==> src/rtl/uart_rx_buf_ctrl.sv <==
// uart_rx_buf_ctrl: FWFT receive FIFO with overrun tracking, idle timeout and level interrupt.
module uart_rx_buf_ctrl #(
  parameter int DEPTH          = 16,
  parameter int TICKS_PER_CHAR = 160,
  parameter int TO_W           = 4,
  localparam int AW            = $clog2(DEPTH)
) (
  input  logic            clk,
  input  logic            rst_n,
  input  logic            rx_tick,
  input  logic            i_enable,
  input  logic            i_flush,
  input  logic            i_rx_done,
  input  logic [7:0]      i_rx_data,
  input  logic            i_rx_parity_err,
  output logic            o_rd_valid,
  input  logic            i_rd_ready,
  output logic [7:0]      o_rd_data,
  output logic            o_rd_perr,
  output logic [AW:0]     o_level,
  input  logic [AW:0]     i_thresh,
  input  logic [TO_W-1:0] i_timeout_chars,
  output logic            o_overrun,
  input  logic            i_overrun_clr,
  output logic            o_timeout,
  output logic            o_irq
);
  localparam int PW   = AW + 1;
  localparam int TC_W = $clog2(((2 ** TO_W) - 1) * TICKS_PER_CHAR + 1);

  typedef enum logic [1:0] {T_IDLE, T_COUNT, T_EXPIRED} t_state_e;

  logic [8:0]      mem_q [DEPTH];
  logic [PW-1:0]   wr_ptr_q, wr_ptr_d, rd_ptr_q, rd_ptr_d, level_d;
  logic            full, wr_en, rd_fire, ovr_set, overrun_q, irq_q, restart;
  logic [TC_W-1:0] tc_q, tc_d, tc_lim;
  t_state_e        state_q, state_d;

  assign full       = (wr_ptr_q[AW] != rd_ptr_q[AW]) && (wr_ptr_q[AW-1:0] == rd_ptr_q[AW-1:0]);
  assign o_rd_valid = wr_ptr_q != rd_ptr_q;
  assign rd_fire    = o_rd_valid & i_rd_ready & ~i_flush;
  assign wr_en      = i_rx_done & i_enable & ~i_flush & (~full | rd_fire);
  assign ovr_set    = i_rx_done & i_enable & ~i_flush & full & ~rd_fire;
  assign {o_rd_perr, o_rd_data} = mem_q[rd_ptr_q[AW-1:0]];
  assign o_level    = wr_ptr_q - rd_ptr_q;
  assign level_d    = wr_ptr_d - rd_ptr_d;
  assign o_overrun  = overrun_q;
  assign o_timeout  = state_q == T_EXPIRED;
  assign o_irq      = irq_q;
  assign restart    = i_rx_done | rd_fire;
  assign tc_lim     = TC_W'(32'(i_timeout_chars) * TICKS_PER_CHAR - 1);

  always_comb begin
    wr_ptr_d = wr_ptr_q + PW'(wr_en);
    rd_ptr_d = i_flush ? wr_ptr_q : rd_ptr_q + PW'(rd_fire);
  end

  // Any activity (frame arrival or a read) restarts the idle count.
  always_comb begin
    state_d = state_q;
    tc_d    = tc_q;
    case (state_q)
      T_IDLE: begin
        tc_d = '0;
        if (!i_flush && o_level != '0 && i_timeout_chars != '0) state_d = T_COUNT;
      end
      T_COUNT: begin
        if (i_flush || level_d == '0 || i_timeout_chars == '0) begin
          state_d = T_IDLE;
          tc_d    = '0;
        end else if (restart) begin
          tc_d = '0;
        end else if (rx_tick) begin
          state_d = (tc_q == tc_lim) ? T_EXPIRED : T_COUNT;
          tc_d    = (tc_q == tc_lim) ? '0 : tc_q + 1'b1;
        end
      end
      T_EXPIRED: begin
        if (i_flush || level_d == '0) begin
          state_d = T_IDLE;
          tc_d    = '0;
        end else if (restart) begin
          state_d = T_COUNT;
          tc_d    = '0;
        end
      end
      default: begin
        state_d = T_IDLE;
        tc_d    = '0;
      end
    endcase
  end

  always_ff @(posedge clk or negedge rst_n) begin
    if (!rst_n) begin
      mem_q <= '{default: '0};
    end else if (wr_en) begin
      mem_q[wr_ptr_q[AW-1:0]] <= {i_rx_parity_err, i_rx_data};
    end
  end

  always_ff @(posedge clk or negedge rst_n) begin
    if (!rst_n) begin
      wr_ptr_q  <= '0;
      rd_ptr_q  <= '0;
      overrun_q <= 1'b0;
      irq_q     <= 1'b0;
      state_q   <= T_IDLE;
      tc_q      <= '0;
    end else begin
      wr_ptr_q  <= wr_ptr_d;
      rd_ptr_q  <= rd_ptr_d;
      overrun_q <= ovr_set ? 1'b1 : (i_overrun_clr ? 1'b0 : overrun_q);
      irq_q     <= (i_thresh != '0 && o_level >= i_thresh) | o_timeout | overrun_q;
      state_q   <= state_d;
      tc_q      <= tc_d;
    end
  end
endmodule

==> config.mk <==
export PLATFORM = ihp-sg13g2
export DESIGN_NAME = uart_rx_buf_ctrl
export DESIGN_NICKNAME = d
export VERILOG_FILES = /design/src/rtl/uart_rx_buf_ctrl.sv
export SDC_FILE = /design/constraint.sdc
export NUM_CORES = 1
export LEC_CHECK = 0
export BUFFER_PORTS_ARGS = -buffer_cell sg13g2_buf_4
export CAP_MARGIN = 20
export CORE_UTILIZATION = 65
export DETAILED_ROUTE_END_ITERATION = 10
export MAX_ROUTING_LAYER = Metal4
export PLACE_DENSITY = 0.87
export SKIP_CTS_REPAIR_TIMING = 1
export SLEW_MARGIN = 20
export SYNTH_ARGS = -nofsm -noshare
export SYNTH_HDL_FRONTEND = slang
export SYNTH_SLANG_ARGS = --single-unit
==> constraint.sdc <==
create_clock -name clk -period 3.87 [get_ports clk]
set_clock_uncertainty 0.05 [all_clocks]
set_input_delay 0.1935 -clock clk [delete_from_list [all_inputs] [get_ports clk]]
set_output_delay 0.1935 -clock clk [all_outputs]
set_load 0.005 [all_outputs]
==> metrics.yaml, run 1 <==
floorplanning:
  core_um2: 24400
  die-width_um: 193
  die_height_um: 193
  initial_core_util: 0.666
  tap_cells: 0
  rows: 41
  dieArea_um2: 37300
  ioPinCount: 44
setup_path:
  cp.depth: 7
  critPathArrivalTime_ns: 2.53
  cp-endpoint: "o_rd_data[2]"
  rr_worst_depth: 8
  reg2reg_setup_slack_ns: 1.64
  r2r-start: "wr_ptr_q[1]"
  startpoint_type: "flip-flop"
  critPathTopFamily: "buffers and inverters"
  critPathCaptureType: "output pin"
  cp_cell_sequence: "buf_1 > buf_1 > buf_1 > buf_1 > mux4_1 > mux4_1 > buf_4"
  timing.rr.end: "mem_q[91]"
  required_ns: 3.63
  cp_common_cell: "buf_1"
  crit_fanout: 8
  cp_num_buf_inv: 5
  worstSetupPathType: "flip-flop to output pin"
  critPathMaxStageDelay_ns: 0.39
  startpoint: "rd_ptr_q[2]"
  cpMaxStageDelayCell: "buf_1"
run:
  maxCapViolCount: 0
finish:
  syn_to_final_growth_pct: 14.3
  fin_util: 0.761
  antenna_cells: 0
  drive_gt1_frac: 0.123
  nets: 881
  instances_no_fill: 863
route:
  wl_metal2_um: 17100
  firstDrtPassIters: 5
  drt-initial-drc-count: 439
  wl_metal4_um: 2010
  ant_nets: 0
  num_vias: 6556
  wl_per_cell_um: 37.4
  via_per_inst: 7.60
  wl_metal3_um: 13200
  drc: 0
  wl_um: 32300
logic_synthesis:
  syn_avg_cell_area_um2: 22.0
  ys.warnings.count: 1
  syn_inst: 739
  ys_seq_area_frac: 0.513
  syn-num-nets: 765
  synth-seq-cells: 170
  synth_cell_types: 36
  synth_ff_type: "dfrbpq_1"
  synth_area_um2: 16200
pwr:
  cellLeakagePower_uw: 0.531
  switching_share: 0.233
  p_switching_uw: 1740
  pwr-share-comb: 0.281
  ir_worst_vdd_v: 0.00411
  power_frac_seq: 0.476
  power_density_nw_per_um2: 403
  p_int_uw: 5740
  clkPwrFrac: 0.244
sta:
  min_period_over_period: 0.717
  slew_headroom: 0.807
  finalHoldViolations: 0
  worstMarginPinSlew_ns: 0.484
  hold_slack_ns: 0.0449
  maxClockFrequency_mhz: 360
  rsz0062_at_grt: "false"
  drv_slew: 0
  drv_fanout: 1
  setup_viol: 0
  min_period_ns: 2.78
  setup_tns_ns: 0
global_route:
  grt_pass1_wl_um: 49000
  grt-ovfl-total: 0
  grt_start_max_net_pins: 17
  track_usage: 0.159
  grt_pass1_vias: 6705
  antenna_found_initial: 0
placement:
  place_inst: 793
  gp_congestion: 0.576
  io_buffer_count: 43
  dp_hpwl_um: 21500
clock_tree:
  path_clk_slew_ns: 0.03
  clk_path_buf_depth: 3
  cts_tree: "built"
  clk_latency_ns: 0.37
  cts_root_buf: "buf_8"
  htreeDepth: 5
  numCtsBuffers: 49
  clkSinkCount: 170
hold_path:
  min_path_type: "input pin to flip-flop"
status:
  violations: "fanout limit"
  status: "finished with violations"
[per-layer routing]
layer	part of all wire	vias up	global-route usage
Metal1	-	3070	-
Metal2	0.53	3210	0.303
Metal3	0.41	276	0.166
Metal4	0.062	0	0.00526
Metal5	0	-	-
[cell families (layout without fill, tap and decap cells)]
kind of cell,count (synthesis),count (layout),share of synthesized area
AOI/OAI and AO/OA,84,84,0.0538
xor gates and xnor gates,26,26,0.0232
buffers and inverters,98,222,0.0497
DFF,170,170,0.513
muxes,189,189,0.266
and+or+nand+nor,172,172,0.0945
[flip-flops by register name, summed over array words and instances (netlist names)]
| register | cells |
|---|---|
| state_q | 2 |
| wr_ptr_q | 5 |
| rd_ptr_q | 5 |
| o_irq | 1 |
| tc_q | 12 |
| mem_q | 144 |
| o_overrun | 1 |
[cell usage in the layout (no fill, tap or decap), types with 6 or more instances in the layout]
| master | count |
|---|---|
| a21oi_1 | 23 |
| a21oi_2 | 9 |
| a221oi_1 | 8 |
| a22oi_1 | 7 |
| and2_1 | 14 |
| buf_1 | 91 |
| buf_16 | 16 |
| buf_4 | 43 |
| buf_8 | 33 |
| dfrbpq_1 | 170 |
| dlygate4sd3_1 | 11 |
| inv_1 | 27 |
| mux2_1 | 144 |
| mux4_1 | 45 |
| nand2_1 | 39 |
| nand2b_1 | 10 |
| nand3_1 | 6 |
| nand3b_1 | 9 |
| nand4_1 | 6 |
| nor2_1 | 39 |
| nor2b_1 | 17 |
| nor3_1 | 11 |
| o21ai_1 | 35 |
| xnor2_1 | 16 |
| xor2_1 | 10 |
[final cells by class]
cell class / instances / area, µm²
clock inverters: 10 / 54.4
inverters: 18 / 103
multi-input cells: 471 / 7110
flip-flops and latches: 170 / 8330
fillers: 840 / 5830
clock buffers: 49 / 1500
repair buffers: 145 / 1460
[worst min-delay path by stage]
stage / from / slack (ns) / cells after the start / to
floorplan: rst_n / 0.24 / 0 / mem_q[0]
global placement: o_overrun / 0.25 / 2 / o_overrun
detailed placement: o_overrun / 0.25 / 2 / o_overrun
CTS: rst_n / -0.05 / 1 / mem_q[120]
global route: i_rx_done / 0.04 / 4 / tc_q[10]
finish: i_rx_done / 0.04 / 4 / tc_q[10]
[cells in the mapped netlist, types with 7 or more instances]
cell      instances  area share
a21oi_2           9      0.0080
dfrbpq_1        170        0.51
xor2_1           10      0.0089
nor3_1           11      0.0061
mux4_1           45        0.11
nor2_1           39       0.017
nor2b_1          17      0.0095
inv_1            17      0.0057
buf_2            19       0.011
nand2_1          39       0.017
nand2b_1         10      0.0056
xnor2_1          16       0.014
a221oi_1          8      0.0071
buf_1            55       0.025
and2_1           14      0.0078
mux2_1          144        0.16
a22oi_1           7      0.0047
o21ai_1          35       0.020
nand3b_1          9      0.0070
a21oi_1          23       0.013
[power by group through the flow]
stage          registers, µW  logic (µW)  clock network, µW
2_1_floorplan           3430        1580                  0
3_3_place_gp            3520        1970                  0
3_5_place_dp            3550        2040                  0
4_1_cts                 3550        2070               1820
5_1_grt                 3600        2250               1900
6_report                3560        2100               1820
[metrics by stage]
step                setup slack [ns]  area, µm²  power, µW
finish                          1.09      18600       7480
global route                   0.940      18600       7750
CTS                             1.07      18400       7440
detailed placement              1.47      16800       5600
global placement                1.57      16800       5490
floorplan                       2.19      16200       5010
[tightest hold or removal path: stages]
cell and delay [ns]:
buf_4 0.07, a21oi_1 0.05, nand2b_2 0.08, a21oi_2 0.04
Note: power is estimated with default switching activity, not from simulation.
==> run 2: changes to the inputs <==
--- a/config.mk
+++ b/config.mk
@@ -7,10 +7,10 @@
 export LEC_CHECK = 0
 export BUFFER_PORTS_ARGS = -buffer_cell sg13g2_buf_4
 export CAP_MARGIN = 20
-export CORE_UTILIZATION = 65
+export CORE_UTILIZATION = 55
 export DETAILED_ROUTE_END_ITERATION = 10
 export MAX_ROUTING_LAYER = Metal4
-export PLACE_DENSITY = 0.87
+export PLACE_DENSITY = 0.78
 export SKIP_CTS_REPAIR_TIMING = 1
 export SLEW_MARGIN = 20
 export SYNTH_ARGS = -nofsm -noshare
==> constraint.sdc (replaced) <==
create_clock -name clk -period 2.5 [get_ports clk]
set_clock_uncertainty 0.05 [all_clocks]
set_input_delay 0.125 -clock clk [delete_from_list [all_inputs] [get_ports clk]]
set_output_delay 0.125 -clock clk [all_outputs]
set_load 0.005 [all_outputs]
==> run 2 against run 1 <==
  * The run ends with hold timing, fanout limit unresolved
  * Register-to-register slack worse by 1.4 ns
  * Via count is 5.7% lower
  * Worst setup slack worse by 0.92 ns
  * Sequential cell count stayed put
  * Wire length is 8.7% lower
  * Global-route usage is 3.0 points lower
  * Total power is 54% higher
  * Hold slack worse by 0.052 ns
  * Clock-buffer cell count stayed put
  * Final area is 0.30% higher
  * Clock power is 54% higher
  * Combinational power is 53% higher
==> metrics.yaml, run 2 (synthesis gave the netlist of run 1 again) <==
global_route:
  grtUsagemetal3: 0.139  # -0.0270
  grt_pass1_vias: 6525  # -2.7%
  grt_start_max_net_pins: 17  # unchanged
  grtUsagemetal4: 0.00260  # -0.00266
  grt_pass1_wl_um: 45800  # -6.5%
  track_usage: 0.129  # -0.0305
  antenna_found_initial: 0  # unchanged
  grt-ovfl-total: 0  # unchanged
  grtUsagemetal2: 0.241  # -0.0627
  top_usage_layer: "Metal2"
finish:
  syn_to_final_growth_pct: 14.6
  layout_common_cells: "dfrbpq_1, mux2_1, buf_1"
  antenna_cells: 0  # unchanged
  instances_no_fill: 867  # +0.46%
  regMostFlops: "mem_q"
  fin_util: 0.639  # -0.122
  fillCellCount: 1296  # +54%
  drive_gt1_frac: 0.128  # +0.00520
  largest_reg_flops: 144  # unchanged
  nets: 885  # +0.45%
  final_common_cell: "dfrbpq_1"
  reg.largest.list: "mem_q: 144 flops, tc_q: 12 flops"
setup_path:
  cp_common_cell: "buf_1"
  required_ns: 2.33  # -1.30 ns
  timing.rr.end: "state_q[1]"
  cp_cell_sequence: "buf_1 > buf_1 > buf_1 > buf_1 > mux4_1 > mux4_1 > buf_4"
  cp_num_buf_inv: 5  # unchanged
  r2r-start: "rd_ptr_q[3]"
  crit_fanout: 8  # unchanged
  rr_worst_depth: 9  # +1
  critPathArrivalTime_ns: 2.15  # -0.38 ns
  reg2reg_setup_slack_ns: 0.22  # -1.42 ns
  critPathCaptureType: "output pin"
  critPathTopFamily: "buffers and inverters"
  critPathMaxStageDelay_ns: 0.28  # -0.11 ns
  cpMaxStageDelayCell: "buf_1"
  worstSetupPathType: "flip-flop to output pin"
  cp.depth: 7  # unchanged
  startpoint_type: "flip-flop"
sta:
  fin_ws_ns: 0.176  # -0.917 ns
  hold_slack_ns: -0.00762  # -0.0525 ns
  worstMarginPinSlew_ns: 0.455  # -0.0298 ns
  min_period_ns: 2.32
  setup_viol: 0  # unchanged
  drv_slew: 0  # unchanged
  setup_tns_ns: 0  # unchanged
  maxClockFrequency_mhz: 430
  rsz0062_at_grt: "false"
  min_period_over_period: 0.929
  finalHoldViolations: 1  # +1
  slew_headroom: 0.819  # +0.0119
  drv_fanout: 1  # unchanged
pwr:
  ir_worst_vdd_v: 0.00787  # +92%
  power_uw: 11500  # +54%
  power_frac_seq: 0.476  # about the same
  switching_share: 0.227  # -0.00580
  pwr-share-comb: 0.280  # about the same
  p_switching_uw: 2610  # +50%
  cellLeakagePower_uw: 0.808  # +52%
  p_int_uw: 8880  # +55%
  clkPwrFrac: 0.244  # about the same
  power_density_nw_per_um2: 617  # +53%
route:
  num_vias: 6180  # -5.7%
  wl_per_cell_um: 34.0  # -9.1%
  drt-initial-drc-count: 418  # -4.8%
  wl_um: 29500  # -8.7%
  firstDrtPassIters: 4  # -1
  via_per_inst: 7.13  # -6.2%
  ant_nets: 0  # unchanged
  drc: 0  # unchanged
hold_path:
  whs_endpoint: "state_q[0]"
  holdPathStages: 4  # unchanged
  min_path_type: "input pin to flip-flop"
  min_from: "i_flush"
clock_tree:
  cts_tree: "built"
  path_clk_slew_ns: 0.03  # about the same
  clk_latency_ns: 0.38  # about the same
  htreeDepth: 5  # unchanged
  clkSinkCount: 170  # unchanged
  cts_root_buf: "buf_8"
  numCtsBuffers: 49  # unchanged
  clk_path_buf_depth: 3  # unchanged
placement:
  place_inst: 795  # +0.25%
  io_buffer_count: 43  # unchanged
  place_ws_ns: 0.396  # -1.08 ns
  gp_congestion: 0.624  # +8.3%
  dp_hpwl_um: 21000  # -2.7%
status:
  violations: "hold timing, fanout limit"
  status: "finished with violations"
floorplanning:
  rows: 45  # +9.8%
  die_height_um: 207  # +7.1%
  core_um2: 29100  # +19%
  initial_core_util: 0.557  # -0.108
  dieArea_um2: 42800  # +15%
  tap_cells: 0  # unchanged
  die-width_um: 207  # +7.1%
  ioPinCount: 44  # unchanged
run:
  maxCapViolCount: 0  # unchanged
run 2: cell count changes in the layout (fill, tap and decap cells not counted), sizes merged:
cell | previous run | this run
buf | 183 | 185
dlygate4sd3 | 11 | 13
run 2: power by group through the flow:
stage	clock network [µW]	registers (µW)	logic, µW
6_report	2800	5470	3220
4_1_cts	2810	5470	3200
3_5_place_dp	0	5490	3170
2_1_floorplan	0	5310	2440
3_3_place_gp	0	5440	3100
5_1_grt	2950	5540	3430
run 2: final cells by class:
type	count	area, µm²	area share
clock buffers	49	1500	0.0808
clock inverters	10	54.4	0.00292
inverters	18	103	0.00555
multi-input cells	471	7110	0.382
flip-flops and latches	170	8330	0.447
repair buffers	149	1520	0.0816
run 2: how the worst max path moves through the flow:
| stage | end | slack (ns) | startpoint |
|---|---|---|---|
| after floorplan | tc_q[2] | 0.85 | rd_ptr_q[3] |
| after global placement | tc_q[11] | 0.51 | rd_ptr_q[3] |
| after detailed placement | tc_q[11] | 0.40 | rd_ptr_q[3] |
| after CTS | o_rd_data[3] | 0.04 | rd_ptr_q[2] |
| after global routing | o_rd_data[7] | 0.01 | rd_ptr_q[0] |
| final | o_rd_perr | 0.18 | rd_ptr_q[0] |
run 2: per-stage QoR:
step	hold WS [ns]	cell area [µm²]
2_1_floorplan	0.172	16200
3_3_place_gp	0.248	16900
3_5_place_dp	0.251	16900
4_1_cts	-0.125	18400
5_1_grt	0.000562	18600
6_report	-0.00762	18600
run 2: per-layer routing:
layer / vias to the layer above / wire [µm]
Metal3: 167 / 12200
Metal5: - / 0
Metal4: 0 / 981
Metal2: 2943 / 16300
Metal1: 3070 / -
run 2: tightest hold or removal path: cells and delay by family:
kind	cells	cell delay, ns
buffers and inverters	1	0.09
AOI/OAI and AO/OA	1	0.05
and+or+nand+nor	2	0.11
==> run 3: changes to the inputs <==
--- a/config.mk
+++ b/config.mk
@@ -10,7 +10,7 @@
 export CORE_UTILIZATION = 55
 export DETAILED_ROUTE_END_ITERATION = 10
 export MAX_ROUTING_LAYER = Metal4
-export PLACE_DENSITY = 0.78
+export PLACE_DENSITY = 0.8
 export SKIP_CTS_REPAIR_TIMING = 1
 export SLEW_MARGIN = 20
 export SYNTH_ARGS = -nofsm -noshare
==> run 3 against run 2 <==
  * The flow finishes with violations (fanout limit)
  * Final cell count is 0.58% higher
  * Register-to-register slack gained 0.05 ns
  * Fmax is 1.8% higher
  * Sequential power hardly changed
  * Clock power about the same
  * Critical path type unchanged
  * Largest cell class unchanged
  * Largest power group unchanged
==> metrics.yaml, run 3 (synthesis gave the netlist of run 1 again) <==
floorplanning:
  die-width_um: 207  # unchanged
  initial_core_util: 0.557  # unchanged
  rows: 45  # unchanged
  die_height_um: 207  # unchanged
  dieArea_um2: 42800  # unchanged
  core_um2: 29100  # unchanged
  ioPinCount: 44  # unchanged
  tap_cells: 0  # unchanged
run:
  maxCapViolCount: 0  # unchanged
clock_tree:
  clk_latency_ns: 0.37  # about the same
  cts_root_buf: "buf_8"
  numCtsBuffers: 49  # unchanged
  clk_path_buf_depth: 3  # unchanged
  clkSinkCount: 170  # unchanged
  path_clk_slew_ns: 0.03  # about the same
  htreeDepth: 5  # unchanged
  cts_tree: "built"
finish:
  final_common_cell: "dfrbpq_1"
  stdcell_area_um2: 18700  # +0.31%
  fillCellCount: 1257  # -3.0%
  syn_to_final_growth_pct: 15.0
  reg.largest.list: "mem_q: 144 flops, tc_q: 12 flops"
  drive_gt1_frac: 0.130  # +0.00156
  nets: 890  # +0.56%
  regMostFlops: "mem_q"
  layout_common_cells: "dfrbpq_1, mux2_1, buf_1"
  antenna_cells: 0  # unchanged
  largest_reg_flops: 144  # unchanged
global_route:
  grt_pass1_vias: 6476  # -0.75%
  track_usage: 0.130  # +0.00187
  grt_start_max_net_pins: 17  # unchanged
  antenna_found_initial: 0  # unchanged
  grt-ovfl-total: 0  # unchanged
  grt_pass1_wl_um: 46600  # +1.7%
sta:
  rsz0062_at_grt: "false"
  finalHoldViolations: 0  # -1
  drv_slew: 0  # unchanged
  worstMarginPinSlew_ns: 0.602  # +0.148 ns
  maxClockFrequency_mhz: 438  # +1.8%
  drv_fanout: 1  # unchanged
  min_period_ns: 2.28  # -0.0400 ns
  min_period_over_period: 0.913  # -0.0160
  setup_tns_ns: 0  # unchanged
  setup_viol: 0  # unchanged
  slew_headroom: 0.760  # -0.0589
route:
  drc: 0  # unchanged
  wl_um: 30000  # +1.8%
  wl_metal4_um: 1360  # +38%
  wl_metal2_um: 16700  # +2.3%
  wl_metal3_um: 12000  # -1.7%
  via_per_inst: 7.20  # +0.97%
  ant_nets: 0  # unchanged
  firstDrtPassIters: 4  # unchanged
  num_vias: 6276  # +1.6%
  wl_per_cell_um: 34.4  # +1.3%
  drt-initial-drc-count: 351  # -16%
placement:
  io_buffer_count: 43  # unchanged
  dp_hpwl_um: 21000  # +0.23%
  gp_congestion: 0.583  # -6.6%
  place_area_um2: 16900  # +0.14%
status:
  status: "finished with violations"
  violations: "fanout limit"
setup_path:
  required_ns: 2.33  # about the same
  critPathCaptureType: "output pin"
  crit_fanout: 8  # unchanged
  worstSetupPathType: "flip-flop to output pin"
  startpoint_type: "flip-flop"
  critPathArrivalTime_ns: 2.11  # -0.04 ns
pwr:
  power_density_nw_per_um2: 615  # -0.40%
  ir_worst_vdd_v: 0.0124  # +58%
  cellLeakagePower_uw: 0.812  # +0.41%
hold_path:
  min_path_type: "input pin to flip-flop"
[run 3: changes by cell type in the layout (fill, tap and decap cells not counted)]
cell,previous run,this run
dlygate4sd3_1,13,15
buf_1,88,89
buf_2,5,7
[run 3: path summary, 6_finish.rpt]
check / depth (start not counted) / slack [ns] / from / to
setup / recovery: 6 / 0.22 / rd_ptr_q[2] / o_rd_data[4]
hold / removal: 4 / 0.01 / i_thresh[3] / o_irq
setup reg to reg: 9 / 0.27 / wr_ptr_q[3] / state_q[1]
hold reg to reg: 1 / 0.25 / wr_ptr_q[0] / wr_ptr_q[0]
max in group asynchronous: 5 / 1.59 / rst_n / mem_q[68]
min in group asynchronous: 2 / 0.09 / rst_n / mem_q[139]
[run 3: metrics by stage]
stage	setup slack [ns]	hold WS, ns	instances	total power [µW]	util
floorplan	0.850	0.172	739	7750	-
global placement	0.475	0.244	798	8530	0.579
detailed placement	0.385	0.244	798	8630	0.579
CTS	0.0754	-0.117	857	11500	0.632
global route	0.0851	0.00762	872	11900	0.641
finish	0.216	0.0124	872	11500	0.641
[run 3: layout make-up]
type	count	area, µm²	area share
Sequential cell	170	8330	0.446
Multi-Input combinational cell	471	7110	0.381
Timing Repair Buffer	154	1580	0.0845
Clock buffer	49	1500	0.0805
Inverter	18	103	0.00554
Clock inverter	10	54.4	0.00291
[run 3: worst max-delay path: stages (launching register included)]
cell,delay (ns)
dfrbpq_1,0.19
buf_1,0.28
buf_1,0.30
buf_1,0.33
mux4_1,0.31
mux4_1,0.23
buf_4,0.09
[run 3: where the power goes]
part           total [µW]  internal [µW]  switching [µW]
Sequential           5460           5070             396
Clock                2820           1910             907
Combinational        3200           1910            1290
[run 3: metal layers]
layer | track usage | part of all wire | up-vias
Metal2 | 0.252 | 0.56 | 2988
Metal1 | - | - | 3079
Metal4 | 0.00364 | 0.045 | 0
Metal5 | - | 0 | -
Metal3 | 0.135 | 0.40 | 209
